==> src/rtl/rr_decode_arbiter.sv <==
// ---------------------------------------------------------------------------
// rr_decode_arbiter
//
// Round-robin arbiter that shares the 3-to-8 decoder output stage among
// eight requesters. One owner at a time gets a one-hot grant plus its
// binary index, which drives the decoder select. The grant is held until
// the owner strobes DONE, withdraws its request, EN drops, or (optionally)
// the hold timer expires. Every release is followed by exactly one RELEASE
// cycle with GNT=0, and the released owner becomes lowest priority.
//
// Optional feature: define ARB_TIMEOUT_EN to build the hold counter.
// A grant is then force-released after HOLD_MAX cycles, and TIMEOUT
// pulses for the one RELEASE cycle that follows. Without the macro no
// counter exists and TIMEOUT is a constant 0.
//
// Ports:
//   CLK      in   1  system clock, rising edge
//   RST      in   1  asynchronous, active-high reset
//   EN       in   1  enable; low blocks new grants and releases the owner
//   REQ      in   8  level-sensitive requests
//   DONE     in   1  owner's one-cycle completion strobe
//   GNT      out  8  one-hot grant, zero when nobody owns the resource
//   GNT_IDX  out  3  index of the current or most recent owner
//   BUSY     out  1  high while a grant is held
//   TIMEOUT  out  1  one-cycle pulse on forced release
//
// Parameter:
//   HOLD_MAX  maximum grant length in cycles (2..255), timeout build only
// ---------------------------------------------------------------------------
module rr_decode_arbiter #(
  parameter int unsigned HOLD_MAX = 16
) (
  input  logic       CLK,
  input  logic       RST,
  input  logic       EN,
  input  logic [7:0] REQ,
  input  logic       DONE,
  output logic [7:0] GNT,
  output logic [2:0] GNT_IDX,
  output logic       BUSY,
  output logic       TIMEOUT
);

  localparam logic [1:0] ST_IDLE    = 2'd0;
  localparam logic [1:0] ST_GRANT   = 2'd1;
  localparam logic [1:0] ST_RELEASE = 2'd2;

  if (HOLD_MAX < 2 || HOLD_MAX > 255) begin : g_bad_hold_max
    $error("rr_decode_arbiter: HOLD_MAX must be in 2..255");
  end

  logic [1:0] state_q, state_d;
  logic [7:0] gnt_q, gnt_d;
  logic [2:0] gnt_idx_q, gnt_idx_d;
  logic       busy_q, busy_d;
  logic       timeout_q, timeout_d;
  logic [2:0] last_q, last_d;

  logic       grant_now;
  logic       hold_expired;

  // Rotate REQ so that bit 0 of rot_req is requester (LAST+1) mod 8.
  // A plain lowest-set-bit search on rot_req is then the round-robin pick.
  logic [7:0] rot_req;
  genvar gi;
  for (gi = 0; gi < 8; gi++) begin : g_rot
    logic [2:0] src_idx;
    assign src_idx     = last_q + 3'(gi + 1);
    assign rot_req[gi] = REQ[src_idx];
  end

  logic [2:0] win_off;
  logic       win_found;
  logic [2:0] win_idx;

  always_comb begin
    win_off   = 3'd0;
    win_found = 1'b0;
    // Descending loop so the lowest set bit wins the last assignment.
    for (int i = 7; i >= 0; i--) begin
      if (rot_req[i]) begin
        win_off   = 3'(i);
        win_found = 1'b1;
      end
    end
  end

  // Undo the rotation: offset 0 corresponds to requester LAST+1.
  assign win_idx = last_q + win_off + 3'd1;

`ifdef ARB_TIMEOUT_EN
  logic [7:0] hold_cnt_q, hold_cnt_d;

  // DONE on the final allowed cycle is an ordinary release, not a timeout.
  assign hold_expired = (hold_cnt_q == 8'(HOLD_MAX - 1)) && !DONE;

  always_comb begin
    hold_cnt_d = hold_cnt_q;
    if (grant_now) begin
      hold_cnt_d = 8'd0;
    end else if (state_q == ST_GRANT) begin
      hold_cnt_d = hold_cnt_q + 8'd1;
    end
  end

  always_ff @(posedge CLK or posedge RST) begin
    if (RST) begin
      hold_cnt_q <= 8'd0;
    end else begin
      hold_cnt_q <= hold_cnt_d;
    end
  end
`else
  assign hold_expired = 1'b0;
`endif

  always_comb begin
    state_d   = state_q;
    gnt_d     = gnt_q;
    gnt_idx_d = gnt_idx_q;
    busy_d    = busy_q;
    timeout_d = 1'b0;
    last_d    = last_q;
    grant_now = 1'b0;

    case (state_q)
      ST_IDLE, ST_RELEASE: begin
        if (EN && win_found) begin
          state_d   = ST_GRANT;
          gnt_d     = 8'b1 << win_idx;
          gnt_idx_d = win_idx;
          busy_d    = 1'b1;
          grant_now = 1'b1;
        end else begin
          // GNT_IDX keeps the most recent owner for the decoder select.
          state_d = ST_IDLE;
          gnt_d   = 8'h00;
          busy_d  = 1'b0;
        end
      end
      ST_GRANT: begin
        // Only the owner's own REQ bit matters while granted.
        if (DONE || !REQ[gnt_idx_q] || !EN || hold_expired) begin
          state_d   = ST_RELEASE;
          gnt_d     = 8'h00;
          busy_d    = 1'b0;
          last_d    = gnt_idx_q;
          timeout_d = hold_expired;
        end
      end
      default: begin
        state_d = ST_IDLE;
        gnt_d   = 8'h00;
        busy_d  = 1'b0;
      end
    endcase
  end

  always_ff @(posedge CLK or posedge RST) begin
    if (RST) begin
      state_q   <= ST_IDLE;
      gnt_q     <= 8'h00;
      gnt_idx_q <= 3'd0;
      busy_q    <= 1'b0;
      timeout_q <= 1'b0;
      last_q    <= 3'd7;
    end else begin
      state_q   <= state_d;
      gnt_q     <= gnt_d;
      gnt_idx_q <= gnt_idx_d;
      busy_q    <= busy_d;
      timeout_q <= timeout_d;
      last_q    <= last_d;
    end
  end

  assign GNT     = gnt_q;
  assign GNT_IDX = gnt_idx_q;
  assign BUSY    = busy_q;
  assign TIMEOUT = timeout_q;

endmodule
==> config.mk <==
export PLATFORM = asap7
export DESIGN_NAME = rr_decode_arbiter
export DESIGN_NICKNAME = d
export VERILOG_FILES = /design/src/rtl/rr_decode_arbiter.sv
export SDC_FILE = /design/constraint.sdc
export NUM_CORES = 1
export LEC_CHECK = 0
export ABC_AREA = 1
export BUFFER_PORTS_ARGS = -buffer_cell BUFx2_ASAP7_75t_R
export CAP_MARGIN = 20
export CORE_MARGIN = 0.75
export CORE_UTILIZATION = 40
export CORNER = TC
export CTS_BUF_LIST = BUFx4_ASAP7_75t_R BUFx8_ASAP7_75t_R
export DETAILED_ROUTE_END_ITERATION = 6
export PLACE_DENSITY = 0.74
export SLEW_MARGIN = 40
export SYNTH_ARGS = -nofsm -noshare
export SYNTH_HDL_FRONTEND = slang
export SYNTH_SLANG_ARGS = --single-unit
export TNS_END_PERCENT = 10
==> constraint.sdc <==
# times in ps, capacitances in fF
create_clock -name CLK -period 470 [get_ports CLK]
set_input_delay 141 -clock CLK [delete_from_list [all_inputs] [get_ports CLK]]
set_output_delay 141 -clock CLK [all_outputs]
set_load 1 [all_outputs]
# == After elaboration in Yosys (flattened, before gate mapping) ==
# Cells that the tools add are included.
# word_totals
in_bits,12
output_inout_bits,13
wordCells,79
ff_bits,17
# op_classes
order_cmp,9
n_eq_ne,3
addsub,9
mux,43
reduce_logical,9
shifts,1
# ops
operator,count
$lt 3x4->1 const B,9
$bmux 1 s3,9
$mux 3,8
$mux 1,20
$mux 8,2
$pmux 8 s2,1
$add 3x3->3 const B,4
$shl 1x3->8 const A,1
$add 3x1->3 const B,2
$add 3x2->3 const B,2
$pmux 2 s2,1
$reduce_and 2->1,2
$add 3x3->3,1
$eq 2x1->1 const B,1
$eq 2x2->1 const B,1
$logic_not 1->1,2
$logic_not 2->1,1
$logic_or 1x1->1,2
$mux 2,1
$ne 2x2->1 const B,1
$pmux 1 s2,1
$reduce_or 2->1,1
$logic_and 1x1->1,1

# == Longest topological paths before layout ==
# Gate-level depths: netlist of the first run.
# logic_depth
ltp_word,15
mapped_depth,16
depth_no_buf,15

# == Worst setup path after synthesis of the first run ==
# OpenSTA, ideal clock, no wires.
# synth_path
kind,input to register
start,input REQ[6]
end,register gnt_q[7] (netlist: GNT[7])
t_arrival_ps,454.2
path_stages,15
setup_ps,27.7
t_required_ps,442.3
path_slack_ps,-11.9
cell_sequence,INVx1 > NOR2x1 > NOR2x1 > NAND2x2 > AND3x1 > NOR2x1 > AND2x4 > OA21x2 > NOR2x1 > INVx1 > FAx1 > XOR2x2 > XOR2x2 > INVx3 > OAI22x1
# synth_via
elab_chain_len,15
elab_cells_between_ends,44
# synth_lines
element,line_no,rtl
from (decl),36,"input logic [7:0] REQ,"
$bmux 1 s3,69,assign rot_req[gi] = REQ[src_idx];
$mux 1 (implied by the code),69,
$mux 3 (8 in a row),81,if (rot_req[i]) begin
$add 3x3->3,89,assign win_idx = last_q + win_off + 3'd1;
$add 3x1->3,89,
$shl 1x3->8,130,gnt_d = 8'b1 << win_idx;
$mux 8,128,if (EN && win_found) begin
$pmux 8 s2,126,case (state_q)
to (signal assigned),169,gnt_q <= gnt_d;
to (decl),53,"logic [7:0] gnt_q, gnt_d;"
# Several ways; a longest one is shown, not always the timed one. The select of a mux whose other input is x is not followed.
# A chain may end at the register's enable or synchronous reset.

# == Worst setup path in the final report of the first run ==
# layout_path
start,register last_q[0]
end,register gnt_q[3] (netlist: GNT[3])
# layout_via
elab_chain_len,15
elab_cells_between_ends,45
# layout_lines
element,line_no,rtl
from (decl),57,"logic [2:0] last_q, last_d;"
from (signal assigned),173,last_q <= last_d;
$add 3x3->3 / $bmux 1 s3 (equally long branches),"68, 69",
$bmux 1 s3 / $mux 1 (equally long branches),69,
$mux 1 (implied by the code) / $mux 3 (equally long branches),"69, 81",
$mux 3 (7 in a row),81,
$add 3x3->3,89,
$add 3x1->3,89,
$shl 1x3->8,130,
$mux 8 *,128,
$pmux 8 s2 *,126,
# Every way passes the cells marked *; elsewhere a longest branch is shown, timed or not. The select of a mux whose other input is x is not followed.

==> metrics.yaml, run 1 <==
status: "finished clean"
rsz0062_at_grt: "no"
design_area_um2: 32.0
num_io_pins: 25
insertion_delay_ps: 50
num_vias: 1951
fmax_ghz: 2.21
crit_path_max_fanout: 17
cp.arrival_ps: 484
hp-class: "register to register"
r2r_start: "last_q[0]"
required_ps: 501
drive_above_1_share: 0.358
drt.antenna.violating_nets: 0
grt_pass1_vias: 1980
cp-start-kind: "register"
r2r_cells: 14
clkTransAtPathRegs_ps: 19
root_buffer: "BUFx4"
vias_per_cell: 5.74
dp_hpwl_um: 402
place_congestion: 0.552
hold_path_depth: 1
rrSetupSlack_ps: 17
tightest_slew_ps: 148
dpl_cell_area_um2: 31.5
min_period_ps: 453
holdWs_ps: 58.9
grtUsageTotal: 0.0702
finalSetupViolCount: 0
fin_ws_ps: 17.3
ys_types: 29
crit_type: "register to register"
yosysWarnings: 1
startpoint: "last_q[0]"
synthCells: 215
ys_ff_latch: 16
syn-cell-area_um2: 25.5
cp-end-kind: "register"
clock_sink_count: 16
drcViolationCount: 0
routed_wl_um: 466
die_h_um: 9.49
wl_m2_um: 169
grt_pass1_wl_um: 829
cts_resized: 0
ys_seq_area_frac: 0.238
die_x_um: 9.49
cts-htree-levels: 1
core_area_um2: 62.2
slew_headroom: 0.538
grt-ovfl-total: 0
start_util: 0.411
reg2reg_to: "GNT[3]"
first_pass_iters: 2
maxCapViolCount: 0
layout.nets: 297
antenna_cells: 0
wl_m4_um: 34
wl_m3_um: 244
num_rows: 29
avgSynthCellArea_um2: 0.119
skew_ps: 2.19
holdPathEnd: "GNT[3]"
clockBufferDepth: 2
cts_buffers: 3
dpl_worst_slack_ps: -16.9
cts_tree: "done"
drv_slew: 0
areaGrowthSynthToFinish_pct: 25.4
portBuffers: 23
die-area_um2: 90.0
grt_max_degree: 18
wire_per_inst_um: 1.37
finalCritPeriodShare: 0.963
drtIter0Drc: 7
hold_start: "GNT[3]"
layout_common_cells: "OAI21x1, BUFx3, NAND2x1"
hold_viol: 0
[state kept, by name, summed over array words and instances (netlist names)]
name	flops
last_q	3
BUSY	1
GNT_IDX	3
state_q	1
GNT	8
[cells in the mapped netlist]
cell,count,area share
AND3x1,3,0.010
NOR2x2,1,0.0057
BUFx2,2,0.0057
NAND3x1,3,0.019
BUFx12f,1,0.010
AOI21x1,17,0.078
XNOR2x1,1,0.0069
NOR3x1,1,0.0063
AO21x1,10,0.034
INVx1,30,0.051
OR3x1,1,0.0034
DFFASRHQNx1,16,0.24
XOR2x2,7,0.044
TIEHIx1,1,0.0017
INVx3,2,0.0057
FAx1,1,0.0080
AO32x1,1,0.0046
NAND2x2,7,0.040
OA21x2,4,0.016
OAI21x1,30,0.14
AND2x2,11,0.038
AND2x4,2,0.011
OAI22x1,2,0.011
INVx2,3,0.0069
NAND2x1,29,0.099
AO21x2,2,0.0080
NOR2x1,22,0.075
BUFx6f,4,0.023
TIELOx1,1,0.0017
[layout make-up]
class                      instances  area, µm²
inverter                          35       1.66
fill                             360       30.1
tie                               17      0.744
multi-input combinational        155       16.8
clock buffer                       3      0.306
tap                               58       1.69
timing repair buffer              56       4.74
sequential                        16       6.07
[metrics by stage]
step | util | std cells | TNS, ps
after CTS | 0.512 | 338 | 0
final | 0.515 | 340 | 0
after global routing | 0.515 | 340 | 0
after detailed placement | 0.507 | 335 | -124
after global placement | 0.507 | 335 | -82.3
after floorplan | - | 230 | 0
[logic make-up after synthesis]
group,after synthesis,share of synthesized area
buffers and inverters,42,0.103
flip-flops,16,0.238
AO/OA/AOI/OAI,66,0.289
adder cells (fa/ha/maj),1,0.00800
other,2,0.00343
AND/OR/NAND/NOR,80,0.308
XOR/XNOR,8,0.0508
[what timing repair did]
item | CTS | global route
endpoints found under the setup margin | 0 | 8
setup buffers | 0 | 2
hold buffers | 0 | 0
[worst max-delay path, stage by stage, from the launching register on]
cell,delay [ps]
DFFASRHQNx1,74
BUFx6f,35
XOR2x2,55
OAI21x1,18
NAND2x1,23
NAND2x1,19
NAND2x2,21
AOI21x1,15
OAI21x1,17
AOI21x1,18
FAx1,30
XOR2x2,33
XOR2x2,34
BUFx3,24
OAI22x1,11
[worst max path at each step]
stage             end  slack, ps  cells after the start
2_1_floorplan  GNT[7]          3                     15
3_3_place_gp   GNT[3]        -12                     16
3_5_place_dp   GNT[3]        -17                     16
4_1_cts        GNT[3]         15                     14
5_1_grt        GNT[3]          1                     14
6_report       GNT[3]         17                     14
[per-layer routing]
metal,track usage,part of all wire,vias up
M1,-,-,792
M2,0.154,0.36,1041
M3,0.152,0.52,94
M4,0.0156,0.073,24
M5,0.0154,0.036,0
M6,0,0,0
M7,0,0,-
Power of run 1 is not shown: default switching activity piles up to over one toggle a cycle in this logic, so the estimate is an artifact.
==> inputs of run 2 (changes only) <==
--- a/config.mk
+++ b/config.mk
@@ -13,7 +13,7 @@
 export CORNER = TC
 export CTS_BUF_LIST = BUFx4_ASAP7_75t_R BUFx8_ASAP7_75t_R
 export DETAILED_ROUTE_END_ITERATION = 6
-export PLACE_DENSITY = 0.74
+export PLACE_DENSITY = 0.62
 export SLEW_MARGIN = 40
 export SYNTH_ARGS = -nofsm -noshare
 export SYNTH_HDL_FRONTEND = slang
==> metrics.yaml, run 2 (synthesis results as in run 1) <==
status: "finished clean"  # unchanged
place_congestion: 0.534  # was 0.552
cp-start-kind: "register"  # unchanged
hp-class: "register to register"  # unchanged
min_period_ps: 448  # was 453 ps
insertion_delay_ps: 50  # about the same
holdWs_ps: 57.0  # was 58.9 ps
areaGrowthSynthToFinish_pct: 27.5  # was 25.4%
layout.nets: 301  # was 297
crit_path_max_fanout: 7  # was 17
finalSetupTns_ps: 0  # unchanged
drive_above_1_share: 0.369  # was 0.358
maxCapViolCount: 0  # unchanged
grtUsageTotal: 0.0667  # was 0.0702
drt.antenna.violating_nets: 0  # unchanged
final_util: 0.524  # was 0.515
portBuffers: 23  # unchanged
clockBufferDepth: 2  # unchanged
die_h_um: 9.49  # unchanged
cts_resized: 0  # unchanged
first_pass_iters: 2  # unchanged
core_area_um2: 62.2  # unchanged
grt_pass1_vias: 1804  # was 1,980
fmax_ghz: 2.23  # was 2.21 GHz
seqCellArea_um2: 6.07  # unchanged
hold_viol: 0  # unchanged
drv_slew: 0  # unchanged
clock_sink_count: 16  # unchanged
skew_ps: 2.12  # was 2.19 ps
startpoint: "last_q[1]"  # was last_q[0]
finalSetupViolCount: 0  # unchanged
root_buffer: "BUFx4"  # unchanged
required_ps: 501  # about the same
cp-end-kind: "register"  # unchanged
max_stage_delay_ps: 89  # was 74 ps
wire_per_inst_um: 1.33  # was 1.37 µm
num_rows: 29  # unchanged
cts-htree-levels: 1  # unchanged
num_vias: 1916  # was 1,951
start_util: 0.411  # unchanged
crit_type: "register to register"  # unchanged
cts_buffers: 3  # unchanged
mostFrequentLayoutCell: "BUFx3"
r2r_start: "last_q[1]"  # was last_q[0]
cts_tree: "done"  # unchanged
layout_common_cells: "BUFx3, OAI21x1, NAND2x1"  # was OAI21x1, BUFx3, NAND2x1
grt_max_degree: 17  # was 18
tightest_slew_ps: 146  # was 148 ps
cp.arrival_ps: 478  # was 484 ps
critPathSlowestCell: "DFFASRHQNx1"  # unchanged
critPathBufInv: 4  # was 2
die_x_um: 9.49  # unchanged
nFillCells: 381  # was 360
dp_hpwl_um: 403  # was 402 µm
slew_headroom: 0.544  # was 0.538
grt_pass1_wl_um: 776  # was 829 µm
rsz0062_at_grt: "no"  # unchanged
drcViolationCount: 0  # unchanged
finalCritPeriodShare: 0.953  # was 0.963
crit_family: "buffers and inverters"  # was XOR/XNOR gates
grt-ovfl-total: 0  # unchanged
clkTransAtPathRegs_ps: 19  # about the same
multi_input_area_um2: 16.8  # unchanged
die-area_um2: 90.0  # unchanged
vias_per_cell: 5.55  # was 5.74
cp_cell_sequence: "INVx1, AOI21x1, NOR2x1, BUFx3, OAI21x1, NOR2x1, OA21x2, NOR2x2, INVx2, FAx1, XOR2x2, XOR2x2, BUFx3, OAI22x1"  # was BUFx6f, XOR2x2, OAI21x1, NAND2x1, NAND2x1, NAND2x2, AOI21x1, OAI21x1, AOI21x1, FAx1, XOR2x2, XOR2x2, BUFx3, OAI22x1
antenna_cells: 0  # unchanged
drtIter0Drc: 18  # was 7
num_io_pins: 25  # unchanged
routed_wl_um: 459  # was 466 µm
largest_reg_flops: 8  # unchanged
hold_start: "GNT[7]"  # was GNT[3]
==> run 2: path summary, 6_finish.rpt <==
| path | slack [ps] | cells after the start | to |
|---|---|---|---|
| hold reg to reg | 57 | 1 | GNT[7] |
| max in group asynchronous | 283 | 2 | last_q[2] |
| setup reg to reg | 22 | 14 | GNT[3] |
| hold / removal | 57 | 1 | GNT[7] |
| min in group asynchronous | 121 | 2 | BUSY |
| setup / recovery | 22 | 14 | GNT[3] |
==> run 2: worst register-to-register path, stage delays in order (launching register included) <==
cell and delay, ps:
DFFASRHQNx1 89, INVx1 50, AOI21x1 33, NOR2x1 24
BUFx3 23, OAI21x1 16, NOR2x1 19, OA21x2 30
NOR2x2 12, INVx2 9, FAx1 21, XOR2x2 33
XOR2x2 34, BUFx3 24, OAI22x1 12
==> run 2: final cells by class <==
type | count | share of cell area
multi-input combinational | 155 | 0.517
sequential | 16 | 0.186
timing repair buffer | 60 | 0.156
tap | 58 | 0.0520
inverter | 35 | 0.0511
tie | 17 | 0.0228
clock buffer | 4 | 0.0148
==> run 2: metrics by stage <==
step	area, µm²	instances	worst slack, ps
4_1_cts	32.0	340	13.7
5_1_grt	32.5	345	3.56
3_5_place_dp	31.6	336	-16.7
6_report	32.5	345	22.3
3_3_place_gp	31.6	336	-14.1
2_1_floorplan	26.3	230	2.82
==> run 2: layer usage <==
layer	routed length (µm)	vias up	track usage
M1	-	802	-
M2	197	1046	0.160
M3	230	54	0.138
M4	20	14	0.0152
M5	11	0	0.00817
M6	0	0	0
M7	0	-	0
==> run 2: timing repair <==
item / 4_1_cts / 5_1_grt
setup endpoints to repair: 0 / 8
hold buffers: 0 / 0
setup buffers: 0 / 5
Power of run 2 is left out for the same reason.
==> inputs of run 3 (changes only) <==
--- a/config.mk
+++ b/config.mk
@@ -5,7 +5,6 @@
 export SDC_FILE = /design/constraint.sdc
 export NUM_CORES = 1
 export LEC_CHECK = 0
-export ABC_AREA = 1
 export BUFFER_PORTS_ARGS = -buffer_cell BUFx2_ASAP7_75t_R
 export CAP_MARGIN = 20
 export CORE_MARGIN = 0.75
@@ -13,7 +12,7 @@
 export CORNER = TC
 export CTS_BUF_LIST = BUFx4_ASAP7_75t_R BUFx8_ASAP7_75t_R
 export DETAILED_ROUTE_END_ITERATION = 6
-export PLACE_DENSITY = 0.62
+export PLACE_DENSITY = 0.61
 export SLEW_MARGIN = 40
 export SYNTH_ARGS = -nofsm -noshare
 export SYNTH_HDL_FRONTEND = slang
==> metrics.yaml, run 3 <==
grt_max_degree: 36  # was 17
routed_wl_um: 583  # was 459 µm
ys_types: 44  # was 29
max_stage_delay_ps: 60  # was 89 ps
cp.arrival_ps: 488  # was 478 ps
syn-cell-area_um2: 27.6  # was 25.5 µm²
layout_common_cells: "BUFx3, BUFx2, INVx1"  # was BUFx3, OAI21x1, NAND2x1
finalSetupViolCount: 0  # unchanged
skew_ps: 3.23  # was 2.12 ps
total_leakage_power_nw: 23.9
grt_pass1_vias: 2043  # was 1,804
finalSetupTns_ps: 0  # unchanged
die_x_um: 9.80  # was 9.49 µm
largest_reg_flops: 8  # unchanged
die_h_um: 9.80  # was 9.49 µm
place_inst: 330  # was 336
cts_buffers: 3  # unchanged
power_mw: 0.608
min_period_ps: 456  # was 448 ps
start_util: 0.412  # was 0.411
insertion_delay_ps: 51  # was 50 ps
antenna_cells: 0  # unchanged
nFillCells: 377  # was 381
final_util: 0.499  # was 0.524
areaGrowthSynthToFinish_pct: 21.2  # was 27.5%
cp-end-kind: "register"  # unchanged
hold_viol: 0  # unchanged
maxCapViolCount: 0  # unchanged
drcViolationCount: 0  # unchanged
yosys.area.top_type: "DFFASRHQNx1"  # unchanged
synthCells: 218  # was 215
cts-htree-levels: 1  # unchanged
fin_cells: 336  # was 345
ys_seq_area_frac: 0.220  # was 0.238
synth_top_area_share: 0.220  # was 0.238
drive_above_1_share: 0.449  # was 0.369
avgSynthCellArea_um2: 0.126  # was 0.119 µm²
cts_hold_buf: 0  # unchanged
crit_type: "register to register"  # unchanged
fmax_ghz: 2.19  # was 2.23 GHz
powerDensity_nw_per_um2: 18200
synthTopCellsByCount: "INVx1, AND2x2, NAND2x1"  # was INVx1, OAI21x1, NAND2x1
dp_hpwl_um: 480  # was 403 µm
place_congestion: 0.562  # was 0.534
cp-start-kind: "register"  # unchanged
die-area_um2: 96.1  # was 90.0 µm²
grt_pass1_wl_um: 946  # was 776 µm
critPathBufInv: 1  # was 4
wl_m3_um: 303  # was 230 µm
rsz0062_at_grt: "no"  # unchanged
rrSetupSlack_ps: 14  # was 22 ps
wire_per_inst_um: 1.74  # was 1.33 µm
yosysMostFrequentCell: "INVx1"
portBuffers: 23  # unchanged
status: "finished clean"  # unchanged
ys.flop_type: "DFFASRHQNx1"  # unchanged
drv_slew: 0  # unchanged
wl_m2_um: 232  # was 197 µm
wl_m4_um: 36  # was 20 µm
ys_ff_latch: 16  # unchanged
num_io_pins: 25  # unchanged
num_rows: 30  # was 29
layout.nets: 290  # was 301
slew_headroom: 0.556  # was 0.544
grt-ovfl-total: 0  # unchanged
tightest_slew_ps: 142  # was 146 ps
crit_path_max_fanout: 35  # was 7
hp-class: "register to register"  # unchanged
num_vias: 2233  # was 1,916
finalCritPeriodShare: 0.969  # was 0.953
clock_sink_count: 16  # unchanged
synthArstFlopShare: 1.00  # unchanged
cts_tree: "done"  # unchanged
grtUsageTotal: 0.0751  # was 0.0667
yosysWarnings: 1  # unchanged
clockBufferDepth: 2  # unchanged
root_buffer: "BUFx4"  # unchanged
clkTransAtPathRegs_ps: 21  # was 19 ps
first_pass_iters: 4  # was 2
core_area_um2: 66.9  # was 62.2 µm²
crit_family: "compound AO/OA/AOI/OAI gates"  # was buffers and inverters
drtIter0Drc: 47  # was 18
vdd_drop_max_v: 0.00374
critPathSlowestCell: "DFFASRHQNx1"  # unchanged
vias_per_cell: 6.65  # was 5.55
cp_cell_sequence: "BUFx6f, AND2x2, AO21x1, AOI211x1, OA211x2, OR2x2, AO21x1, FAx1, XNOR2x2, XOR2x2, OR2x2, OAI22x1"  # was INVx1, AOI21x1, NOR2x1, BUFx3, OAI21x1, NOR2x1, OA21x2, NOR2x2, INVx2, FAx1, XOR2x2, XOR2x2, BUFx3, OAI22x1
drt.antenna.violating_nets: 0  # unchanged
synthTopCellsByArea: "DFFASRHQNx1, OA211x2, AND2x2"  # was DFFASRHQNx1, OAI21x1, NAND2x1
required_ps: 502  # was 501 ps
mostFrequentLayoutCell: "BUFx3"  # unchanged
## run 3: cell types whose count changed after synthesis, moves of 7 or more
cell / change
NOR2x1: -17
AOI21x1: -12
OA211x2: +14
AND2x2: +7
AND4x1: +10
NAND2x1: -12
INVx1: -9
OA21x2: +7
OAI21x1: -28
## run 3: worst paths after layout
check | startpoint | endpoint | cells past startpoint
max | last_q[1] | GNT[4] | 12
min | GNT[0] | GNT[0] | 1
max reg2reg | last_q[1] | GNT[4] | 12
min reg2reg | GNT[0] | GNT[0] | 1
max in group asynchronous | RST | last_q[0] | 2
min in group asynchronous | RST | GNT_IDX[1] | 2
## run 3: where the power goes
group	total (mW)	internal, mW	switching [mW]
clock	0.0320	0.0186	0.0134
combinational	0.504	0.249	0.256
sequential	0.0713	0.0562	0.0150
## run 3: kinds of logic (layout without fill, tap and decap cells)
group	count (synthesis)	after routing	share of synthesized area
AO/OA/AOI/OAI	67	67	0.322
adder cells (fa/ha/maj)	1	1	0.00740
AND/OR/NAND/NOR	87	87	0.311
XOR/XNOR	5	5	0.0291
buffers and inverters	40	83	0.108
other	2	17	0.00317
flip-flops	16	16	0.220
## run 3: area by class of cell
type                            instances  area [µm²]  area share
Inverter                               25        1.25      0.0375
Sequential cell                        16        6.07       0.182
Multi-Input combinational cell        160        18.4       0.552
Clock buffer                            4       0.481      0.0144
Tap cell                               60        1.75      0.0524
Timing Repair Buffer                   54        4.68       0.140
Tie cell                               17       0.744      0.0223
## run 3: per-layer routing
layer  up-vias  GRT usage  share of wire
M4          19     0.0155          0.062
M5           0     0.0145          0.019
M6           0          0              0
M2        1230      0.174           0.40
M1         895          -              -
M7           -          0              0
M3          89      0.157           0.52
## run 3: metrics by stage
step / setup WS, ps / instance area [µm²] / hold slack [ps]
2_1_floorplan: -1.61 / 28.2 / 55.0
3_3_place_gp: -29.5 / 32.7 / 57.0
3_5_place_dp: -31.7 / 32.7 / 57.5
4_1_cts: 9.70 / 33.2 / 57.1
5_1_grt: 4.25 / 33.4 / 58.4
6_report: 14.4 / 33.4 / 56.3
## run 3: what timing repair did
| action | 4_1_cts | 5_1_grt |
|---|---|---|
| endpoints found under the setup margin | 0 | 3 |
| resized for setup | 0 | 0 |
| endpoints found under the hold margin | 0 | 0 |
| setup buffers | 0 | 2 |
(Power assumes the default switching activity.)
